File: src/rtl/mem_ap_burst.sv
// mem_ap_burst: debug memory access point. Pops commands from the JTAG-side
// command FIFO and performs TAR writes, single bus writes and multi-beat
// read bursts, pushing read data into the response FIFO.
// Optional feature macro: MEM_AP_ERR_RESP_EN (bus-error reporting, sticky
// error flag and DW+1-bit response words).
module mem_ap_burst #(
  parameter int DW     = 32,
  parameter int ADDR_W = 32,
  parameter int LEN_W  = 4,
  parameter int CMD_W  = DW + LEN_W + 5
) (
  input  logic              AFT_CLK,
  input  logic              nRST,
  input  logic [CMD_W-1:0]  cmd_rdata,
  input  logic              cmd_rempty,
  output logic              cmd_rinc,
`ifdef MEM_AP_ERR_RESP_EN
  output logic [DW:0]       rsp_wdata,
`else
  output logic [DW-1:0]     rsp_wdata,
`endif
  input  logic              rsp_wfull,
  output logic              rsp_winc,
  output logic [ADDR_W-1:0] bus_addr,
  output logic [DW-1:0]     bus_wdata,
  output logic [DW/8-1:0]   bus_strobe,
  output logic              bus_ren,
  output logic              bus_wen,
  input  logic [DW-1:0]     bus_rdata,
  input  logic              bus_request_stall,
  input  logic              bus_error,
  output logic              busy,
  output logic              sticky_err
);

  localparam int unsigned NB       = DW / 8;
  localparam int unsigned OB       = $clog2(NB);
  localparam logic [1:0]  MAX_SIZE = 2'(OB);
`ifdef MEM_AP_ERR_RESP_EN
  localparam bit ERR_EN = 1'b1;
`else
  localparam bit ERR_EN = 1'b0;
`endif

  typedef struct packed {
    logic [DW-1:0]    payload;
    logic [LEN_W-1:0] len;
    logic             reg_sel;
    logic [1:0]       size;
    logic             incr;
    logic             rw;
  } cmd_t;

  typedef enum logic [1:0] {IDLE, WRITE, READ, PUSH} state_t;

  state_t             state;
  cmd_t               cmd_in;
  cmd_t               cmd_reg;
  logic [ADDR_W-1:0]  tar;
  logic [DW-1:0]      rsp_reg;
  logic               rsp_err;
  logic [LEN_W-1:0]   beats_left;
  logic               sticky_q;
  logic               drop;
  logic [1:0]         eff_size;
  logic [ADDR_W-1:0]  tar_step;

  assign cmd_in = cmd_rdata;

  // Clamp oversized transfers to the full bus width and derive the TAR step.
  always_comb begin
    eff_size = (cmd_reg.size > MAX_SIZE) ? MAX_SIZE : cmd_reg.size;
    tar_step = ADDR_W'(1) << eff_size;
  end

  // Byte lanes: every lane in the same size-aligned group as TAR is enabled.
  always_comb begin
    bus_strobe = '0;
    for (int unsigned i = 0; i < NB; i++) begin
      bus_strobe[i] = ((i >> eff_size) == (32'(tar[OB-1:0]) >> eff_size));
    end
  end

  // Command sequencer: state, TAR, latched command and response capture.
  always_ff @(posedge AFT_CLK or negedge nRST) begin
    if (!nRST) begin
      state      <= IDLE;
      tar        <= '0;
      cmd_reg    <= '0;
      rsp_reg    <= '0;
      rsp_err    <= 1'b0;
      beats_left <= '0;
      sticky_q   <= 1'b0;
      drop       <= 1'b0;
    end else begin
      unique case (state)
        IDLE: begin
          if (!cmd_rempty) begin
            cmd_reg <= cmd_in;
            if (!cmd_in.reg_sel) begin
              tar      <= cmd_in.payload[ADDR_W-1:0];
              sticky_q <= 1'b0;
            end else if (cmd_in.rw) begin
              // A latched error swallows writes with no bus activity.
              if (!sticky_q) state <= WRITE;
            end else begin
              beats_left <= cmd_in.len;
              if (sticky_q) begin
                // Discarded read still answers len+1 error words.
                rsp_reg <= '0;
                rsp_err <= 1'b1;
                drop    <= 1'b1;
                state   <= PUSH;
              end else begin
                drop  <= 1'b0;
                state <= READ;
              end
            end
          end
        end
        WRITE: begin
          if (!bus_request_stall) begin
            if (ERR_EN && bus_error) sticky_q <= 1'b1;
            if (cmd_reg.incr) tar <= tar + tar_step;
            state <= IDLE;
          end
        end
        READ: begin
          if (!bus_request_stall) begin
            rsp_reg <= bus_rdata;
            rsp_err <= ERR_EN && bus_error;
            if (ERR_EN && bus_error) sticky_q <= 1'b1;
            if (cmd_reg.incr) tar <= tar + tar_step;
            state <= PUSH;
          end
        end
        PUSH: begin
          if (!rsp_wfull) begin
            if (beats_left != '0) begin
              beats_left <= beats_left - 1'b1;
              state      <= drop ? PUSH : READ;
            end else begin
              state <= IDLE;
            end
          end
        end
        default: state <= IDLE;
      endcase
    end
  end

  // Handshake strobes decoded from the current state.
  always_comb begin
    cmd_rinc = nRST && (state == IDLE) && !cmd_rempty;
    rsp_winc = (state == PUSH) && !rsp_wfull;
    bus_wen  = (state == WRITE);
    bus_ren  = (state == READ);
    busy     = (state != IDLE);
  end

  assign bus_addr   = tar;
  assign bus_wdata  = cmd_reg.payload;
  assign sticky_err = sticky_q;

`ifdef MEM_AP_ERR_RESP_EN
  assign rsp_wdata = {rsp_err, rsp_reg};
  logic unused_bits;
  assign unused_bits = ^{cmd_reg.len, cmd_reg.reg_sel, cmd_reg.rw};
`else
  assign rsp_wdata = rsp_reg;
  logic unused_bits;
  assign unused_bits = ^{cmd_reg.len, cmd_reg.reg_sel, cmd_reg.rw, rsp_err};
`endif

endmodule

File: config.mk
export PLATFORM = asap7
export DESIGN_NAME = mem_ap_burst
export DESIGN_NICKNAME = d
export VERILOG_FILES = /design/src/rtl/mem_ap_burst.sv
export SDC_FILE = /design/constraint.sdc
export NUM_CORES = 1
export LEC_CHECK = 0
export BUFFER_PORTS_ARGS = -buffer_cell BUFx4_ASAP7_75t_R
export CORE_UTILIZATION = 54
export CORNER = BC
export CTS_BUF_LIST = BUFx16f_ASAP7_75t_R
export CTS_CLUSTER_SIZE = 8
export DETAILED_ROUTE_END_ITERATION = 7
export GPL_TIMING_DRIVEN = 0
export PLACE_DENSITY = 0.82
export SYNTH_ARGS = -nofsm -noshare
export SYNTH_HDL_FRONTEND = slang
export SYNTH_SLANG_ARGS = --single-unit
File: constraint.sdc
# times in ps, capacitances in fF
create_clock -name AFT_CLK -period 255 [get_ports AFT_CLK]
set_clock_uncertainty 15 [all_clocks]
set_input_delay 12.75 -clock AFT_CLK [delete_from_list [all_inputs] [get_ports AFT_CLK]]
set_output_delay 12.75 -clock AFT_CLK [all_outputs]
set_load 5 [all_outputs]
==> flow_metrics.tcl, run 1 <==
set metrics [dict create \
    maxCapViolCount 0 \
    dr_total_vias 8270 \
    crit_path_frequent_cell "OR4x1" \
    slew-limit-headroom_pct 14.3 \
    htreeDepth 3 \
    start_kind "register" \
    gp_congestion 0.605 \
    wl_um 2530 \
    dpl.hpwl_um 1690 \
    synth_cell_types 32 \
    grt.overflow.total 0 \
    routed_via_density 6.74 \
    p_int_mw 2.75 \
    finalHoldViolations 0 \
    outcome "finished clean" \
    pwr-share-seq_pct 28.6 \
    p_sw_share_pct 43.3 \
    drive_gt1_share_pct 42.6 \
    die_x_um 14.7 \
    grt_pass1_vias 7828 \
    crit_path_cell_trace "OR4x1 > AO21x1 > BUFx2 > OR4x1 > OAI22x1 > AO22x1" \
    power_leakage_nw 65.5 \
    period_share_pct 97.8 \
    final_common_cell "BUFx2" \
    final_max_slew_viol_count 0 \
    final_nets 1209 \
    start_util_pct 55.3 \
    post-route-min-period_ps 249 \
    clock-root-buffer "BUFx16f" \
    ys_warn_count 1 \
    routedWlPerCell_um 2.07 \
    pin_count 185 \
    rsz0062_at_grt "no" \
    hold_path.class "primary input to async pin" \
    cts_tree "built" \
    place_area_um2 113 \
    drcViolationCount 0 \
    syn_to_final_growth_pct 48.1 \
    power_per_cell_area_nw_per_um2 37700 \
    synth_cells 668 \
    crit_type "register to register" \
    peakVddDrop_v 0.0107 \
    cts.path.max_buffers 2 \
    die_y_um 14.7 \
    portBuffers 182 \
    fin_ws_ps 5.67 \
    clock_power_share_pct 12.6 \
    worstMarginPinSlew_ps 274 \
    clock_latency_ps 40 \
    first_pass_iters 4 \
    crit_arrival_ps 259 \
    grt_max_degree 107 \
    slowest_stage "DFFASRHQNx1" \
    fmax_ghz 4.01 \
    power_mw 4.84 \
    cp_max_fo 10 \
    worst_ep_required_time_ps 265 \
    pre_cts_slack_ps 15.6 \
    combPwrFrac_pct 58.8 \
    final_area_um2 129 \
    netlist_area_um2 86.8 \
    ant_nets 0 \
    grt_pass1_wl_um 3890 \
    numCtsBuffers 9 \
    cpPeakStageDelay_ps 57 \
    final-setup-viol-count 0 \
    cts_sinks 105 \
    switchingPower_mw 2.10 \
    rows 46 \
    crit_buf_inv 1 \
    drt_iter0_drc 208 \
    yosysSeqAreaShare_pct 45.9 \
    clkTransAtPathRegs_ps 14 \
    ys_seq_elements 105 \
    tns_ps 0 \
    dieArea_um2 215 \
    final_cell_mix "BUFx2 (234), BUFx4 (182), INVx1 (115), AO21x1 (108)" \
    diodes 0 \
    coreArea_um2 157 \
    crit_family "simple AND/OR/NAND/NOR gates" \
    grtUsageTotal_pct 14.1 \
    syn_area_per_cell_um2 0.130 \
    cp-end-kind "register" \
]
cells in the mapped netlist (all sizes together):
cell       number  area [µm²]
NOR2           78        6.82
OA22            1       0.146
OAI21          14        1.63
TIELO           1      0.0437
TIEHI           1      0.0437
AOI21           7       0.816
AO21          108        9.45
NAND2          12        1.05
NAND3           1       0.160
OA211           4       0.467
NOR3            1       0.160
OR3            28        2.45
AO221           2       0.292
AO22           13        1.71
DFFASRHQN     105        39.8
OAI22           6       0.875
INV           115        5.03
OR5             8       0.933
AOI22           9        1.31
OR4            23        2.38
AND3            8       0.714
AND2            9       0.787
BUF            72        5.35
OA21           22        2.25
AND4            4       0.408
AO32            6       0.700
OR2             9       0.787
AO31            1       0.233
worst min-delay path, delay by kind of cell:
kind     cells  cell delay, ps
buf+inv      3              63
area by class of cell:
| type | count | area (µm²) |
|---|---|---|
| well taps | 92 | 2.68 |
| flip-flops and latches | 105 | 39.8 |
| clock buffers | 9 | 2.89 |
| repair buffers | 348 | 30.7 |
| fillers | 669 | 28.4 |
| tie cells | 106 | 4.64 |
| plain buffers | 71 | 5.28 |
| multi-input cells | 374 | 36.5 |
| inverters | 115 | 5.03 |
| clock inverters | 7 | 1.05 |
final timing paths:
check | startpoint | to | slack (ps) | cells past startpoint
min in group AFT_CLK | cmd_rdata[5] | beats_left[0] | 0.9 | 3
max | bus_addr[3] | bus_addr[21] | 6 | 6
min | nRST | bus_wdata[9] | 0.5 | 3
min reg2reg | bus_addr[6] | bus_addr[6] | 31 | 1
max in group asynchronous | nRST | rsp_wdata[1] | 147 | 3
max reg2reg | bus_addr[3] | bus_addr[21] | 6 | 6
logic make-up after synthesis:
| logic type | share of synthesized area, % |
|---|---|
| buffers and inverters | 12.0 |
| other | 0.101 |
| and+or+nand+nor | 19.2 |
| DFF | 45.9 |
| AOI/OAI and AO/OA | 22.9 |
stage by stage:
step                hold slack, ps  instances  utilization, %
floorplan                    -19.2        772               -
global placement              18.1       1046            71.7
detailed placement            18.3       1046            71.7
CTS                         0.0377       1218            81.5
global route               -0.0250       1227            81.9
finish                       0.510       1227            81.9
per-layer routing:
layer	global-route usage [%]	vias up	routed length, µm
M1	-	2995	-
M2	30.5	4354	765
M3	29.7	781	1290
M4	3.85	138	348
M5	4.77	2	135
M6	0	0	1
M7	0	-	0
power groups by stage:
stage | sequential [mW] | combinational, mW | clock, mW
2_1_floorplan | 1.34 | 1.93 | 0
4_1_cts | 1.38 | 2.82 | 0.606
3_5_place_dp | 1.39 | 2.70 | 0
6_report | 1.39 | 2.85 | 0.609
5_1_grt | 1.40 | 2.94 | 0.627
3_3_place_gp | 1.38 | 2.67 | 0
repair_timing:
item,4_1_cts,5_1_grt
setup buffers,0,0
hold endpoints to repair,103,11
hold buffers,156,10
setup endpoints to repair,0,1
gates resized for setup,0,0
No activity file was read; power rests on OpenSTA's default activity.
==> run 2, diff against run 1 <==
--- a/config.mk
+++ b/config.mk
@@ -6,12 +6,15 @@
 export NUM_CORES = 1
 export LEC_CHECK = 0
 export BUFFER_PORTS_ARGS = -buffer_cell BUFx4_ASAP7_75t_R
-export CORE_UTILIZATION = 54
+export CELL_PAD_IN_SITES_DETAIL_PLACEMENT = 1
+export CELL_PAD_IN_SITES_GLOBAL_PLACEMENT = 2
+export CORE_UTILIZATION = 34
 export CORNER = BC
 export CTS_BUF_LIST = BUFx16f_ASAP7_75t_R
 export CTS_CLUSTER_SIZE = 8
 export DETAILED_ROUTE_END_ITERATION = 7
 export GPL_TIMING_DRIVEN = 0
+export MAX_ROUTING_LAYER = M5
 export PLACE_DENSITY = 0.82
 export SYNTH_ARGS = -nofsm -noshare
 export SYNTH_HDL_FRONTEND = slang
==> run 2 against run 1 <==
  * The flow now finishes with violations (negative hold slack, max-slew violations, negative setup slack)
  * Highest routed layer is now M5
  * Via count is 3.2% lower
  * Critical path depth is 1 lower
  * First-iteration DRC count is 38% lower
  * Sequential share of layout area is 0.80 points lower
  * Routed wire length is 6.3% higher
==> flow_metrics.tcl, run 2 (synthesis results as in run 1) <==
set metrics [dict create \
    outcome "finished with violations" \
    violations "negative hold slack, max-slew violations, negative setup slack" \
    coreArea_um2 249 \
    clock-root-buffer "BUFx16f" \
    die_x_um 18.0 \
    maxCapViolCount 0 \
    final_max_slew_viol_count 38 \
    power_leakage_nw 67.2 \
    syn_to_final_growth_pct 52.0 \
    rows 58 \
    final_util_pct 52.9 \
    hold-worst-slack_ps -1.77 \
    cts_sinks 105 \
    dp_cells 1070 \
    portBuffers 182 \
    drcViolationCount 0 \
    grt_pass1_vias 7776 \
    start_kind "primary input" \
    cts_tree "built" \
    fillerInstances 1899 \
    crit_type "primary input to output pin" \
    final_cell_mix "BUFx2 (267), BUFx4 (182), INVx1 (115), AO21x1 (108)" \
    grtUsageTotal_pct 13.0 \
    die_y_um 18.0 \
    post-route-min-period_ps 283 \
    tns_ps -28.2 \
    cpPeakStageDelay_ps 50 \
    cp-end-kind "output pin" \
    worst_ep_required_time_ps 227 \
    start_util_pct 34.8 \
    htreeDepth 3 \
    final-setup-viol-count 1 \
    rsz0062_at_grt "no" \
    wl_um 2690 \
    crit_family "buffers and inverters" \
    cts.path.max_buffers 2 \
    post-cts-setup-buffers 0 \
    worstMarginPinSlew_ps 359 \
    fin_ws_ps -28.2 \
    grt_pass1_wl_um 4090 \
    grt.overflow.total 0 \
    reg2regPathDepth 6 \
    grt_max_degree 107 \
    crit_buf_inv 4 \
    routedWlPerCell_um 2.09 \
    slew-limit-headroom_pct -12.3 \
    place_area_um2 113 \
    pre_cts_slack_ps 12.7 \
    dr_total_vias 8002 \
    drt_iter0_drc 129 \
    ant_nets 0 \
    regArea_um2 39.8 \
    diodes 0 \
    period_share_pct 111 \
    crit_path_cell_trace "BUFx2 > BUFx2 > BUFx4 > AND3x1 > BUFx4" \
    final_nets 1244 \
    drive_gt1_share_pct 44.4 \
    clkTransAtPathRegs_ps 16 \
    power_per_cell_area_nw_per_um2 37700 \
    worst-path-stages 5 \
    power_mw 4.98 \
    peakVddDrop_v 0.0123 \
    routed_via_density 6.22 \
    numCtsBuffers 9 \
    hold_path.class "primary input to async pin" \
    dieArea_um2 323 \
    cp_max_fo 106 \
    final_area_um2 132 \
    pin_count 185 \
    fin_cells 1286 \
    slowest_stage "BUFx4" \
    gp_congestion 0.628 \
    clock_latency_ps 42 \
    first_pass_iters 3 \
    crit_arrival_ps 255 \
    finalHoldViolations 1 \
    dpl.hpwl_um 1860 \
    multi_input_area_um2 36.5 \
    fmax_ghz 3.53 \
    final_common_cell "BUFx2" \
]
run 2: final cells by class:
type	instances	share of cell area (%)
Sequential cell	105	30.2
Multi-Input combinational cell	374	27.7
Timing Repair Buffer	382	25.1
Buffer	72	4.08
Inverter	115	3.81
Tie cell	106	3.51
Tap cell	116	2.56
Clock buffer	9	2.19
Clock inverter	7	0.884
run 2: worst paths after layout:
kind | startpoint | to | slack (ps)
setup / recovery | nRST | cmd_rinc | -28
hold / removal | nRST | bus_wdata[20] | -2
setup reg to reg | bus_addr[3] | bus_addr[29] | 7
hold reg to reg | bus_addr[13] | bus_addr[13] | 32
max in group asynchronous | nRST | bus_addr[31] | 112
min in group AFT_CLK | cmd_rdata[3] | cmd_reg[3] | 0.8
run 2: worst register-to-register path: stages (launching register included):
cell	delay (ps)
DFFASRHQNx1	57
OR4x1	37
AO21x1	28
BUFx2	31
OR4x1	38
OAI22x1	12
AO22x1	17
run 2: power breakdown:
part           internal (mW)  switching (mW)  total, mW
registers               1.07           0.309       1.38
clock network          0.344           0.286      0.630
logic                   1.44            1.53       2.97
run 2: timing repair:
item / CTS / global route
hold buffers: 193 / 7
hold endpoints to repair: 110 / 9
gates resized for setup: 0 / 2
setup endpoints to repair: 0 / 2
run 2: layer usage:
layer / up-vias / share of wire, % / wire [µm] / GRT usage (%)
M1: 3065 / - / - / -
M2: 4420 / 40 / 1080 / 23.1
M3: 388 / 49 / 1330 / 20.4
M4: 129 / 6.0 / 161 / 1.90
M5: 0 / 4.9 / 131 / 3.37
M6: 0 / 0 / 0 / -
M7: - / 0 / 0 / -
